--- src/rtl/wakeup_issue_queue_pkg.sv ---
// Shared types for the wakeup issue queue: ALU opcodes, tag width and the queue entry record.
// Included by the selector and the top-level queue.
package wakeup_issue_queue_pkg;

    localparam int AL_FUNC      = 4;
    localparam int REG_ADDR_LEN = 6;

    typedef enum logic [AL_FUNC-1:0] {
        ALU_NOP = 4'd0,
        ALU_ADD = 4'd1,
        ALU_SUB = 4'd2,
        ALU_AND = 4'd3,
        ALU_OR  = 4'd4,
        ALU_XOR = 4'd5,
        ALU_SLL = 4'd6,
        ALU_SRL = 4'd7,
        ALU_SRA = 4'd8
    } alu_op_e;

    typedef struct packed {
        logic                    valid;
        logic [AL_FUNC-1:0]      insn;
        logic [REG_ADDR_LEN-1:0] inp1;
        logic                    rdy1;
        logic [REG_ADDR_LEN-1:0] inp2;
        logic                    rdy2;
        logic [REG_ADDR_LEN-1:0] dst;
    } iq_entry_t;

    // Applies a CDB broadcast to one stored entry; invalid entries are never woken.
    function automatic iq_entry_t iq_wakeup(
        input iq_entry_t               e,
        input logic                    cdb_valid,
        input logic [REG_ADDR_LEN-1:0] cdb_tag
    );
        iq_entry_t r;
        r      = e;
        r.rdy1 = e.rdy1 | (cdb_valid & e.valid & (e.inp1 == cdb_tag));
        r.rdy2 = e.rdy2 | (cdb_valid & e.valid & (e.inp2 == cdb_tag));
        return r;
    endfunction

endpackage

--- src/rtl/wakeup_issue_queue_select.sv ---
// Oldest-ready selector: turns a per-slot request vector into a one-hot grant,
// its index and an any-grant flag. Slot 0 is oldest, so the lowest index wins.
module iq_oldest_ready_select #(
    parameter int N = 4,
    parameter int W = $clog2(N)
) (
    input  logic [N-1:0] req,
    output logic [N-1:0] grant,
    output logic [W-1:0] idx,
    output logic         any
);

    // NOTE: every output of a combinational block gets a default first, so no path leaves it unassigned and no latch is inferred.
    always_comb begin
        grant = '0;
        idx   = '0;
        any   = 1'b0;
        for (int i = 0; i < N; i++) begin
            if (req[i] && !any) begin
                grant[i] = 1'b1;
                idx      = W'(i);
                any      = 1'b1;
            end
        end
    end

endmodule

--- src/rtl/wakeup_issue_queue.sv ---
// Collapsing out-of-order ALU issue queue with CDB wakeup and oldest-ready select.
// Optional macro IQ_LOAD_BYPASS_EN folds a same-cycle CDB broadcast into the ready bits of a dispatched op.
module wakeup_issue_queue
    import wakeup_issue_queue_pkg::*;
#(
    parameter int NUM_ENTRIES = 4,
    parameter int ENTRY_WIDTH = $clog2(NUM_ENTRIES)
) (
    input  logic                    clk,
    input  logic                    reset,
    input  logic                    load,
    input  logic [AL_FUNC-1:0]      insn,
    input  logic [REG_ADDR_LEN-1:0] inp1,
    input  logic [REG_ADDR_LEN-1:0] inp2,
    input  logic                    inp1_ready,
    input  logic                    inp2_ready,
    input  logic [REG_ADDR_LEN-1:0] dst,
    input  logic                    cdb_valid,
    input  logic [REG_ADDR_LEN-1:0] cdb_tag,
    input  logic                    issue,
    output logic                    issue_ready,
    output logic                    is_full,
    output logic [ENTRY_WIDTH:0]    count,
    output logic [AL_FUNC-1:0]      insn_out,
    output logic [REG_ADDR_LEN-1:0] inp1_out,
    output logic [REG_ADDR_LEN-1:0] inp2_out,
    output logic [REG_ADDR_LEN-1:0] dst_out
);

    iq_entry_t                q      [NUM_ENTRIES];
    iq_entry_t                q_next [NUM_ENTRIES];
    iq_entry_t                woken  [NUM_ENTRIES];
    iq_entry_t                new_entry;
    logic [ENTRY_WIDTH:0]     count_next;
    logic [ENTRY_WIDTH:0]     load_slot;
    logic [NUM_ENTRIES-1:0]   req;
    logic [NUM_ENTRIES-1:0]   grant;
    logic [ENTRY_WIDTH-1:0]   sel_idx;
    logic                     sel_any;
    logic                     do_issue;
    logic                     do_load;

    assign is_full     = (count == (ENTRY_WIDTH+1)'(NUM_ENTRIES));
    assign issue_ready = sel_any;
    assign do_issue    = issue & sel_any;
    assign do_load     = load & ~is_full;

    always_comb begin
        for (int i = 0; i < NUM_ENTRIES; i++) begin
            req[i] = q[i].valid & q[i].rdy1 & q[i].rdy2;
        end
    end

    iq_oldest_ready_select #(
        .N (NUM_ENTRIES),
        .W (ENTRY_WIDTH)
    ) u_select (
        .req   (req),
        .grant (grant),
        .idx   (sel_idx),
        .any   (sel_any)
    );

    // One-hot AND-OR mux: with no grant every output collapses to zero.
    always_comb begin
        insn_out = '0;
        inp1_out = '0;
        inp2_out = '0;
        dst_out  = '0;
        for (int i = 0; i < NUM_ENTRIES; i++) begin
            insn_out = insn_out | ({AL_FUNC{grant[i]}}      & q[i].insn);
            inp1_out = inp1_out | ({REG_ADDR_LEN{grant[i]}} & q[i].inp1);
            inp2_out = inp2_out | ({REG_ADDR_LEN{grant[i]}} & q[i].inp2);
            dst_out  = dst_out  | ({REG_ADDR_LEN{grant[i]}} & q[i].dst);
        end
    end

    always_comb begin
        new_entry       = '0;
        new_entry.valid = 1'b1;
        new_entry.insn  = insn;
        new_entry.inp1  = inp1;
        new_entry.inp2  = inp2;
        new_entry.dst   = dst;
`ifdef IQ_LOAD_BYPASS_EN
        new_entry.rdy1  = inp1_ready | (cdb_valid & (cdb_tag == inp1));
        new_entry.rdy2  = inp2_ready | (cdb_valid & (cdb_tag == inp2));
`else
        new_entry.rdy1  = inp1_ready;
        new_entry.rdy2  = inp2_ready;
`endif
    end

    // Wakeup is applied before the collapse so a shifting entry carries its new ready bit down.
    always_comb begin
        for (int i = 0; i < NUM_ENTRIES; i++) begin
            woken[i] = iq_wakeup(q[i], cdb_valid, cdb_tag);
        end

        for (int i = 0; i < NUM_ENTRIES - 1; i++) begin
            if (do_issue && (ENTRY_WIDTH'(i) >= sel_idx)) begin
                q_next[i] = woken[i+1];
            end else begin
                q_next[i] = woken[i];
            end
        end
        q_next[NUM_ENTRIES-1] = do_issue ? '0 : woken[NUM_ENTRIES-1];

        load_slot = do_issue ? (count - (ENTRY_WIDTH+1)'(1)) : count;
        if (do_load) begin
            for (int i = 0; i < NUM_ENTRIES; i++) begin
                if (load_slot == (ENTRY_WIDTH+1)'(i)) begin
                    q_next[i] = new_entry;
                end
            end
        end

        count_next = count;
        if (do_load && !do_issue) begin
            count_next = count + (ENTRY_WIDTH+1)'(1);
        end else if (do_issue && !do_load) begin
            count_next = count - (ENTRY_WIDTH+1)'(1);
        end
    end

    // NOTE: the entry array is cleared on reset because select reads valid/ready bits directly; stale bits would issue garbage.
    always_ff @(posedge clk) begin
        if (reset) begin
            for (int i = 0; i < NUM_ENTRIES; i++) begin
                q[i] <= '0;
            end
            count <= '0;
        end else begin
            q     <= q_next;
            count <= count_next;
        end
    end

endmodule

--- config.mk ---
export PLATFORM = ihp-sg13g2
export DESIGN_NAME = wakeup_issue_queue
export DESIGN_NICKNAME = d
export VERILOG_FILES = /design/src/rtl/wakeup_issue_queue_pkg.sv /design/src/rtl/wakeup_issue_queue_select.sv /design/src/rtl/wakeup_issue_queue.sv
export SDC_FILE = /design/constraint.sdc
export NUM_CORES = 1
export LEC_CHECK = 0
export BUFFER_PORTS_ARGS = -buffer_cell sg13g2_buf_2
export CORE_ASPECT_RATIO = 1.75
export CORE_MARGIN = 25
export CORE_UTILIZATION = 60
export CTS_BUF_LIST = sg13g2_buf_4 sg13g2_buf_8
export CTS_CLUSTER_DIAMETER = 40
export DETAILED_ROUTE_END_ITERATION = 6
export PLACE_DENSITY_LB_ADDON = 0.25
export SYNTH_ARGS = -nofsm -noshare
export SYNTH_HDL_FRONTEND = slang
export SYNTH_SLANG_ARGS = --single-unit
--- constraint.sdc ---
create_clock -name clk -period 2.5 [get_ports clk]
set_input_delay 0.125 -clock clk [delete_from_list [all_inputs] [get_ports clk]]
set_output_delay 0.125 -clock clk [all_outputs]
set_load 0.01 [all_outputs]
After elaboration in Yosys (flattened, before gate mapping)
Index checks and enable logic that the tools add are counted.
{"block": "classes", "order_cmp": 3, "addsub": 2, "n_mux": 22, "n_eq_ne": 12, "reduce_logical": 15, "bitwise": 59}
{"op": "$mux W25", "count": 8}
{"op": "$mux W100", "count": 1}
{"op": "$and A6 B6 Y6", "count": 12}
{"op": "$or A6 B6 Y6", "count": 9}
{"op": "$eq A6 B6 Y1", "count": 8}
{"op": "$and A1 B1 Y1", "count": 22}
{"op": "$and A4 B4 Y4", "count": 4}
{"op": "$or A4 B4 Y4", "count": 3}
{"op": "$mux W3", "count": 3}
{"op": "$logic_and A1 B1 Y1", "count": 8}
{"op": "$mux W1", "count": 8}
{"op": "$or A1 B1 Y1", "count": 8}
{"op": "$eq A3 B2 Y1 const B", "count": 2}
{"op": "$logic_not A1 Y1", "count": 5}
{"op": "$ge A1 B2 Y1 const A", "count": 2}
{"op": "$mux W2", "count": 2}
{"op": "$add A3 B1 Y3 const B", "count": 1}
{"op": "$eq A3 B1 Y1 const B", "count": 1}
{"op": "$eq A3 B3 Y1 const B", "count": 1}
{"op": "$logic_not A3 Y1", "count": 1}
{"op": "$sub A3 B1 Y3 const B", "count": 1}
{"op": "$ge A2 B2 Y1 const A", "count": 1}
{"op": "$reduce_bool A2 Y1", "count": 1}
{"op": "$not A1 Y1", "count": 1}
{"block": "word_totals", "elab_cells": 142, "output_inout_bits": 27, "ff_bits": 103, "inputBits": 35}

Depth between registers and ports, before layout
Gate-level depths: netlist of the first run.
{"block": "depth", "word_depth": 17, "mapped_depth": 9, "ltp_nobuf": 6}

By module
From an unflattened synthesis of the first run, not the netlist that was laid out.
{"block": "unflattened", "hier_cells": 739, "hier_area_um2": 12120.2}
{"module": "wakeup_issue_queue", "instances": 1, "area_per_inst_um2": 12016.8, "seq_area_each_um2": 5045.8, "cells_per_inst": 727}
{"module": "iq_oldest_ready_select", "instances": 1, "area_per_inst_um2": 103.4, "seq_area_each_um2": 0.0, "cells_per_inst": 12}

Worst setup path before layout of the first run
No wires, ideal clock.
{"block": "synth_timing", "kind": "register to register", "from": "register q[49] (netlist name)", "to": "register q[87] (netlist name)", "path_slack_ps": 1231, "path_stages_with_launch": 10, "arrival_time_ps": 1138, "required_time_ps": 2370, "path_buffers": 3, "path_cell_list": "dfrbpq_1 -> nand3_1 -> nand4_1 -> and2_1 -> buf_8 -> mux2_1 -> buf_4 -> buf_8 -> nor2_2 -> nor3_1"}
{"block": "synth_between", "elab_chain_len": 12, "elab_cells_between_ends": 17, "cone_classes": "order compare: 1; mux: 8; bitwise: 3; reduce/logical: 5"}
{"element": "from (decl)", "line": "wakeup_issue_queue.sv:30", "rtl": "iq_entry_t q [NUM_ENTRIES];"}
{"element": "from (signal assigned)", "line": "wakeup_issue_queue.sv:134", "rtl": "q <= q_next;"}
{"element": "$and A1 B1 Y1 (*) (2 in series)", "line": "wakeup_issue_queue.sv:50", "rtl": "req[i] = q[i].valid & q[i].rdy1 & q[i].rdy2;"}
{"element": "$logic_and A1 B1 Y1 (*)", "line": "wakeup_issue_queue_select.sv:19", "rtl": "if (req[i] && !any) begin"}
{"element": "$mux W1 (*)", "line": "wakeup_issue_queue_select.sv:19"}
{"element": "$logic_not A1 Y1", "line": "wakeup_issue_queue_select.sv:19"}
{"element": "$logic_and A1 B1 Y1", "line": "wakeup_issue_queue_select.sv:19"}
{"element": "$mux W1 (*)", "line": "wakeup_issue_queue_select.sv:19"}
{"element": "named net issue_ready", "line": "wakeup_issue_queue.sv:21", "rtl": "output logic issue_ready,"}
{"element": "$and A1 B1 Y1 (*)", "line": "wakeup_issue_queue.sv:45", "rtl": "assign do_issue = issue & sel_any;"}
{"element": "$mux W3 or $logic_and A1 B1 Y1 (tied branches)", "line": "wakeup_issue_queue.sv:109, wakeup_issue_queue.sv:101"}
{"element": "$logic_not A3 Y1 or $mux W25 (tied branches)", "line": "wakeup_issue_queue.sv:112, wakeup_issue_queue.sv:101"}
{"element": "$mux W25", "line": "wakeup_issue_queue.sv:112", "rtl": "if (load_slot == (ENTRY_WIDTH+1)'(i)) begin"}
{"element": "$mux W100 (*)", "line": "wakeup_issue_queue.sv:110", "rtl": "if (do_load) begin"}
Mark *: on every way through the listed nets, which the timed path passes. The rest lies on a longest branch.
A chain may end at the register's enable or synchronous reset.

Worst setup path in the final report of the first run
{"block": "layout_timing", "from": "register q[74] (netlist name)", "to": "output port inp1_out[5]"}
{"block": "layout_between", "elab_chain_len": 12, "elab_cells_between_ends": 18, "cone_classes": "mux: 5; bitwise: 8; reduce/logical: 5"}
{"element": "$and A1 B1 Y1 (*) (2 in series)", "line": "wakeup_issue_queue.sv:50"}
{"element": "$logic_and A1 B1 Y1 (*)", "line": "wakeup_issue_queue_select.sv:19"}
{"element": "$mux W1", "line": "wakeup_issue_queue_select.sv:19"}
{"element": "$logic_not A1 Y1", "line": "wakeup_issue_queue_select.sv:19"}
{"element": "$logic_and A1 B1 Y1", "line": "wakeup_issue_queue_select.sv:19"}
{"element": "$mux W1", "line": "wakeup_issue_queue_select.sv:19"}
{"element": "$logic_not A1 Y1", "line": "wakeup_issue_queue_select.sv:19"}
{"element": "$logic_and A1 B1 Y1", "line": "wakeup_issue_queue_select.sv:19"}
{"element": "$mux W1", "line": "wakeup_issue_queue_select.sv:19"}
{"element": "$and A6 B6 Y6", "line": "wakeup_issue_queue.sv:72", "rtl": "inp1_out = inp1_out | ({REG_ADDR_LEN{grant[i]}} & q[i].inp1);"}
{"element": "$or A6 B6 Y6 (*)", "line": "wakeup_issue_queue.sv:72"}
{"element": "to (decl)", "line": "wakeup_issue_queue.sv:25", "rtl": "output logic [REG_ADDR_LEN-1:0] inp1_out,"}
Mark *: on every way between the ends. The rest lies on a longest branch, timed or not.

==> impl_metrics.ini, run 1 <==
[global_routing]
grt_max_degree = 17
grtUsagemetal3_pct = 13.9
grt_use_metal2_pct = 26.9
busiest_layer = Metal2
grt_pass1_vias = 6130
antenna_found_initial = 0
metal4_usage_pct = 0.175
track_usage_pct = 9.84
grt_overflow = 0
grt_pass1_wl_um = 43300

[finish]
n_antenna_cell = 0
drive_gt1_share_pct = 23.9
finalInstanceArea_mm2 = 0.0140
fillCellCount = 1053
post-route-util_pct = 68.2
fin_nets = 993
area_growth_pct = 11.0

[critical_path]
cpMostUsedCell = buf_1
cp-start-kind = flip-flop
slowest_delay_ns = 0.24
critPathKind = flip-flop to output port
critPathMaxFanout = 8
required_ns = 2.38
path_delay_family = buffers and inverters
arrival_ns = 1.80
cp_slowest_cell = buf_1
worstPathCellList = and3_1, buf_1, nor2_1, buf_1, buf_1, nand2_1, a21oi_1, nand2b_1, buf_2
cp_num_buf_inv = 4
critPathCaptureType = output port

[synth]
synth.distinct_cells = 33
syn-instance-count = 765
synth_warnings = 1
syn_avg_cell_area_um2 = 16.5
synth_seq_area_share_pct = 39.9
syn_area_mm2 = 0.0127
ys_ff_latch = 103
synthFlopType = dfrbpq_1

[clocking]
cts_tree = done
clock-sinks = 103
h-tree-depth = 4
postCtsSetupBuffers = 0
clockBufferDepth = 2
clk_latency_ns = 0.23
ctsHoldBuffers = 0
postCtsResizedCells = 0
cts-buffers-inserted = 17
clk_pin_slew_ns = 0.04
root_buffer = buf_8

[timing]
setup_viol = 0
worst_pin_slew_ns = 0.646
slew_viol_final = 0
post-route-period-util_pct = 77.2
min_period_ns = 1.93
fin_tns_setup_ns = 0
rsz0062_at_grt = false
drv_fanout = 1
relSlewSlack_pct = 74.3
finClkSkew_ns = 0.00379
hold_viol = 0
finalWorstSetupSlack_ns = 0.570
fmax_ghz = 0.518
timing.hold.ws_ns = 0.0675

[place]
portBuffers = 61
pre_cts_slack_ns = 0.603
place_congestion = 0.514
placed_area_mm2 = 0.0136
dpl.hpwl_um = 22200

[outcome]
violations = fanout limit
outcome = finished, violations left

[die]
die_area_mm2 = 0.0387
tapCellCount = 0
rows = 50
initial_core_util_pct = 61.4
pin_count = 62
die_w_um = 160
fp.dieH_um = 242
core_mm2 = 0.0206

[pwr]
switching_power_w = 0.000718
p_per_area_mw_per_mm2 = 267
power_leakage_nw = 475
p_sw_share_pct = 19.2
pwr-share-seq_pct = 64.3
power_frac_comb_pct = 11.1
pwr-share-clk_pct = 24.6
ir_drop_uv = 4690
power.internal_w = 0.00303

[routing]
num_vias = 6118
drc = 0
wirelength_um = 28100
dr.pass1.iters = 5
drt_iter0_markers = 420
vias_per_cell = 6.34
ant_nets = 0
wl_per_cell_um = 29.1

[job]
drv_cap = 0

[min_path]
hold_path.class = primary input to flip-flop
==> layer usage <==
layer,vias up,wire [um]
Metal3,267,11500
Metal4,2,1740
Metal1,2990,-
Metal2,2859,14800
Metal5,-,12
==> layout by cell type (no fill, tap or decap), types with 43 or more instances in the layout <==
cell and count:
buf_2 62, buf_1 79, dfrbpq_1 103, a21oi_1 47
nand2_1 47, tiehi 103, nor3_1 54, xor2_1 43
mux2_1 73, nor2_2 109
==> worst reg2reg max path: cells and delay by family, from the launching register on <==
family,cells,stage delay (ns)
simple gates,5,0.71
buf+inv,2,0.50
flops,1,0.21
compound gates,1,0.39
==> final cells by class <==
cell class / count / area, um^2 / area share, %
clock buffer: 17 / 401 / 2.86
clock inverter: 9 / 49.0 / 0.349
inverter: 1 / 5.44 / 0.0388
multi-input combinational: 591 / 6660 / 47.4
sequential: 103 / 5050 / 35.9
tie: 103 / 748 / 5.32
timing repair buffer: 141 / 1140 / 8.09
==> sequential cells by signal, indices dropped and copies added (netlist names) <==
signal,cells
q,100
count,3
==> power by group through the flow <==
| stage | Clock [W] | Combinational (W) | Sequential, W |
|---|---|---|---|
| after floorplan | 0 | 0.000343 | 0.00241 |
| after global placement | 0 | 0.000397 | 0.00243 |
| after detailed placement | 0 | 0.000405 | 0.00243 |
| after CTS | 0.000933 | 0.000408 | 0.00241 |
| after global routing | 0.000991 | 0.000454 | 0.00242 |
| final | 0.000922 | 0.000414 | 0.00241 |
==> synth_stat cells, types with 20 or more instances <==
| cell type | count | share of area, % |
|---|---|---|
| nor2_2 | 109 | 9.4 |
| dfrbpq_1 | 103 | 40 |
| mux2_1 | 73 | 10 |
| nor3_1 | 54 | 3.9 |
| a21oi_1 | 47 | 3.4 |
| nand2_1 | 47 | 2.7 |
| xor2_1 | 43 | 4.9 |
| buf_1 | 39 | 2.2 |
| nand3_1 | 37 | 2.7 |
| a22oi_1 | 32 | 2.7 |
| nor2_1 | 31 | 1.8 |
| nand2_2 | 22 | 1.9 |
| nand2b_1 | 20 | 1.4 |
==> logic make-up (layout without fill, tap and decap cells) <==
family / after synthesis / count (layout) / share of synthesized area, %
compound gates: 105 / 105 / 8.25
buf+inv: 70 / 168 / 7.46
flops: 103 / 103 / 39.9
simple gates: 363 / 363 / 28.2
mux: 73 / 73 / 10.5
other cells: 1 / 103 / 0.0574
xor+xnor: 50 / 50 / 5.74
==> metrics by stage <==
stage               power, W  instances
floorplan            0.00275        867
global placement     0.00283        939
detailed placement   0.00284        939
CTS                  0.00375        965
global route         0.00386        965
finish               0.00375        965
==> path summary, 6_finish.rpt <==
kind / from / to / slack, ns / cells past startpoint
worst max register to register: q[49]$_SDFF_PP0_ / q[98]$_SDFF_PP0_ / 0.58 / 8
worst min register to register: q[21]$_SDFF_PP0_ / q[21]$_SDFF_PP0_ / 0.33 / 2
worst min-delay path: reset / q[6]$_SDFF_PP0_ / 0.07 / 2
worst max-delay path: q[74]$_SDFF_PP0_ / inp1_out[5] / 0.57 / 9
No activity file was read; power rests on OpenSTA's default activity.
==> run 2, diff against run 1 <==
- CORE_UTILIZATION: 60 -> 56
- clock period: 2.5 -> 1.65 ns (I/O delays scaled with it)
==> run 2 against run 1 <==
Against the previous run:
- the run still ends with fanout limit unresolved
- flip-flop and latch count is the same
- first-iteration DRC count increased by 20%
- clock skew is 0.0023 ns higher
==> impl_metrics.ini, run 2 (same netlist as run 1, synthesis figures left out) <==
[global_routing]
grt_pass1_wl_um = 44200
grt_overflow = 0
grt_max_degree = 17
grt_pass1_vias = 6152
antenna_found_initial = 0
track_usage_pct = 9.69

[routing]
ant_nets = 0
drt_iter0_markers = 505
wirelength_um = 28700
num_vias = 6282
drc = 0
vias_per_cell = 6.46
wl_per_cell_um = 29.5
dr.pass1.iters = 5

[die]
fp.dieH_um = 249
die_w_um = 164
pin_count = 62
rows = 52
die_area_mm2 = 0.0407
core_mm2 = 0.0222
tapCellCount = 0
initial_core_util_pct = 57.1

[critical_path]
cp-start-kind = flip-flop
cp_num_buf_inv = 2
r2r_slack_ns = 0.11
slowest_delay_ns = 0.24
r2r-end = q[96]$_SDFF_PP0_
critPathCaptureType = output port
critPathMaxFanout = 8
arrival_ns = 1.46
reg2reg_from = q[49]$_SDFF_PP0_
path_delay_family = simple AND/OR/NAND/NOR gates
critPathLaunch = q[74]$_SDFF_PP0_
worstPathCellList = and3_2, nor2_1, buf_1, a22oi_1, o21ai_1, buf_2
rr_worst_depth = 7
critPathKind = flip-flop to output port
required_ns = 1.57
cp_slowest_cell = buf_1

[finish]
layout_commonest_cell = nor2_2
largest_register_ffs = 100
mostFrequentLayoutCells = nor2_2, dfrbpq_1, tiehi
reg.largest.list = q: 100 flops, count: 3 flops
drive_gt1_share_pct = 26.0
area_growth_pct = 12.2
fin_nets = 1001
top_register = q
n_antenna_cell = 0

[pwr]
ir_drop_uv = 13900
p_per_area_mw_per_mm2 = 403
power_leakage_nw = 570
power_w = 0.00572

[place]
portBuffers = 61
dpl.hpwl_um = 22100
place_congestion = 0.529

[clocking]
cts-buffers-inserted = 17
root_buffer = buf_8
cts_tree = done
h-tree-depth = 4
clock-sinks = 103
clk_latency_ns = 0.24
clk_pin_slew_ns = 0.03
clockBufferDepth = 2

[timing]
fin_tns_setup_ns = 0
finClkSkew_ns = 0.00606
relSlewSlack_pct = 85.6
drv_fanout = 1
worst_pin_slew_ns = 0.361
hold_viol = 0
timing.hold.ws_ns = 0.0473
rsz0062_at_grt = false
setup_viol = 0
min_period_ns = 1.55
post-route-period-util_pct = 93.7
fmax_ghz = 0.647
slew_viol_final = 0

[min_path]
hold_path.class = primary input to flip-flop
holdPathEnd = q[6]$_SDFF_PP0_
whs_path_depth = 3
hp-start = inp2_ready

[outcome]
violations = fanout limit
outcome = finished, violations left

[job]
drv_cap = 0
[run 2: cell count changes in the layout (fill, tap and decap cells not counted)]
cell | before | now
buf_4 | 0 | 2
buf_2 | 62 | 78
dlygate4sd3_1 | 0 | 1
and3_2 | 0 | 1
buf_1 | 79 | 65
and3_1 | 2 | 1
buf_8 | 17 | 20
[run 2: worst min-delay path, stage by stage]
cell,delay (ns)
buf_2,0.08
nand2_2,0.03
a21oi_1,0.05
[run 2: worst max-delay path by stage]
stage	depth (start not counted)	end	slack (ns)
after floorplan	9	q[87]$_SDFF_PP0_	0.38
after global placement	8	q[87]$_SDFF_PP0_	0.18
after detailed placement	9	q[87]$_SDFF_PP0_	0.15
after CTS	7	inp2_out[5]	0.03
after global routing	6	dst_out[2]	0.01
final	6	insn_out[3]	0.10
[run 2: final cells by class]
| cell class | instances | area, um^2 |
|---|---|---|
| timing repair buffer | 149 | 1300 |
| sequential | 103 | 5050 |
| tie | 103 | 748 |
| clock inverter | 9 | 49.0 |
| fill | 1145 | 7970 |
| clock buffer | 17 | 401 |
| multi-input combinational | 591 | 6660 |
| inverter | 1 | 5.44 |
[run 2: what timing repair did]
| item | in CTS | in global routing |
|---|---|---|
| gates resized for setup | 1 | 2 |
| gates cloned | 0 | 0 |
| setup buffers | 0 | 0 |
| setup endpoints to repair | 1 | 20 |
| hold buffers | 1 | 0 |
| hold endpoints to repair | 2 | 0 |
[run 2: stage by stage]
stage / utilization [%] / std cells / setup WS (ns) / cell area [um^2]
3_5_place_dp: 61.9 / 946 / 0.151 / 13700
5_1_grt: 64.1 / 973 / 0.0103 / 14200
4_1_cts: 64.0 / 973 / 0.0342 / 14200
3_3_place_gp: 61.9 / 946 / 0.182 / 13700
6_report: 64.1 / 973 / 0.104 / 14200
2_1_floorplan: - / 867 / 0.381 / 13400
[run 2: power breakdown]
group	internal [W]	switching, W
combinational	0.000277	0.000381
sequential	0.00356	0.0000878
clock	0.000768	0.000637
[run 2: per-layer routing]
metal / up-vias / track usage [%] / wire length, um
Metal1: 3007 / - / -
Metal5: - / 0 / 69
Metal2: 2946 / 26.3 / 14800
Metal4: 9 / 0.133 / 1940
Metal3: 320 / 13.7 / 11900
==> run 3, diff against run 2 <==
- CORE_UTILIZATION: 56 -> 50
==> run 3 against run 2 <==
Against the previous run:
- the run still ends with fanout limit unresolved
- via count decreased by 5.1%
- global-route usage decreased by 0.91 points
- clock power about the same
- wire length about the same
- fmax increased by 2.1%
- core utilization decreased by 7.0 points
- hold slack got worse by 0.012 ns
- flip-flop and latch count unchanged
- register-to-register slack improved by 0.07 ns
- highest routed layer is now Metal4
==> impl_metrics.ini, run 3 (same netlist as run 1, synthesis figures left out) <==
[die]
initial_core_util_pct = 50.9
pin_count = 62
rows = 55
die_area_mm2 = 0.0443
die_w_um = 170
tapCellCount = 0
core_mm2 = 0.0248
fp.dieH_um = 260

[place]
portBuffers = 61
place_congestion = 0.508
dp.cells = 949
dpl.hpwl_um = 22200
placed_area_mm2 = 0.0137
pre_cts_slack_ns = 0.194

[min_path]
hp-start = dst[5]
whs_path_depth = 3
holdPathEnd = q[5]$_SDFF_PP0_
hold_path.class = primary input to flip-flop

[pwr]
power_leakage_nw = 729
ir_drop_uv = 7310
p_per_area_mw_per_mm2 = 404

[global_routing]
antenna_found_initial = 0
busiest_layer = Metal2
grt_pass1_vias = 6026
grt_use_metal2_pct = 22.9
grt_max_degree = 17
grt_overflow = 0
grtUsagemetal3_pct = 12.9
grt_pass1_wl_um = 43700
metal4_usage_pct = 0.349
track_usage_pct = 8.79

[critical_path]
path_delay_family = buffers and inverters
cpMostUsedCell = buf_2
critPathKind = flip-flop to output port
worstPathCellList = and3_2, buf_2, buf_1, buf_2, a22oi_1, o21ai_1, buf_2
critPathMaxFanout = 8
cp-start-kind = flip-flop
rr_worst_depth = 7
cp_slowest_cell = and3_2
r2r_slack_ns = 0.18
critPathCaptureType = output port
reg2reg_from = q[81]$_SDFF_PP0_
arrival_ns = 1.43
cp_num_buf_inv = 4
slowest_delay_ns = 0.23
crit_cells = 7
required_ns = 1.57
r2r-end = q[27]$_SDFF_PP0_

[timing]
drv_fanout = 1
slew_viol_final = 0
fin_tns_setup_ns = 0
finClkSkew_ns = 0.00961
rsz0062_at_grt = false
post-route-period-util_pct = 91.8
min_period_ns = 1.51
timing.hold.ws_ns = 0.0356
setup_viol = 0
worst_pin_slew_ns = 0.372
relSlewSlack_pct = 85.1
hold_viol = 0
fmax_ghz = 0.661
finalWorstSetupSlack_ns = 0.136

[clocking]
cts-buffers-inserted = 17
ctsHoldBuffers = 0
postCtsResizedCells = 2
root_buffer = buf_8
clockBufferDepth = 2
h-tree-depth = 4
clk_latency_ns = 0.24
postCtsSetupBuffers = 0
clk_pin_slew_ns = 0.03
cts_tree = done
clock-sinks = 103

[finish]
layout_commonest_cell = nor2_2
mostFrequentLayoutCells = nor2_2, dfrbpq_1, tiehi
finalNonFillerCells = 975
largest_register_ffs = 100
top_register = q
drive_gt1_share_pct = 26.3
area_growth_pct = 12.0
finalInstanceArea_mm2 = 0.0142
n_antenna_cell = 0
reg.largest.list = q: 100 flops, count: 3 flops
fin_nets = 1003

[outcome]
violations = fanout limit
outcome = finished, violations left

[routing]
drt_iter0_markers = 425
num_vias = 5961
ant_nets = 0
wl_per_cell_um = 29.4
drc = 0
vias_per_cell = 6.11
wirelength_um = 28700
dr.pass1.iters = 5

[job]
drv_cap = 0
## run 3: metrics by stage
step	util, %	total power, W
3_3_place_gp	55.2	0.00431
6_report	57.0	0.00573
4_1_cts	57.0	0.00574
3_5_place_dp	55.2	0.00431
5_1_grt	57.0	0.00592
2_1_floorplan	-	0.00417
## run 3: layer usage
| layer | wire [um] | part of all wire, % | vias up |
|---|---|---|---|
| Metal1 | - | - | 3010 |
| Metal3 | 12000 | 42 | 190 |
| Metal5 | 0 | 0 | - |
| Metal2 | 15100 | 53 | 2761 |
| Metal4 | 1590 | 5.5 | 0 |
## run 3: worst max-delay path by stage
stage	startpoint	to	slack [ns]
2_1_floorplan	q[49]$_SDFF_PP0_	q[87]$_SDFF_PP0_	0.38
3_3_place_gp	q[99]$_SDFF_PP0_	dst_out[2]	0.26
3_5_place_dp	q[99]$_SDFF_PP0_	q[27]$_SDFF_PP0_	0.19
4_1_cts	q[99]$_SDFF_PP0_	insn_out[3]	0.06
5_1_grt	q[99]$_SDFF_PP0_	dst_out[4]	0.03
6_report	q[81]$_SDFF_PP0_	insn_out[3]	0.14
## run 3: worst reg2reg max path, delay by kind of cell, from the launching register on
family        cells  stage delay, ns
mux               1            0.26
buf+inv           1            0.22
simple gates      5            0.63
flops             1            0.22
## run 3: cell type report
class	count	area, um^2
clock buffers	17	401
fillers	1417	10700
flip-flops and latches	103	5050
repair buffers	151	1260
tie cells	103	748
multi-input cells	591	6660
inverters	1	5.44
clock inverters	9	49.0
## run 3: report_power, final
group / switching, W / internal (W) / total (W)
clock network: 0.000673 / 0.000769 / 0.00144
registers: 0.0000880 / 0.00356 / 0.00365
logic: 0.000369 / 0.000265 / 0.000635
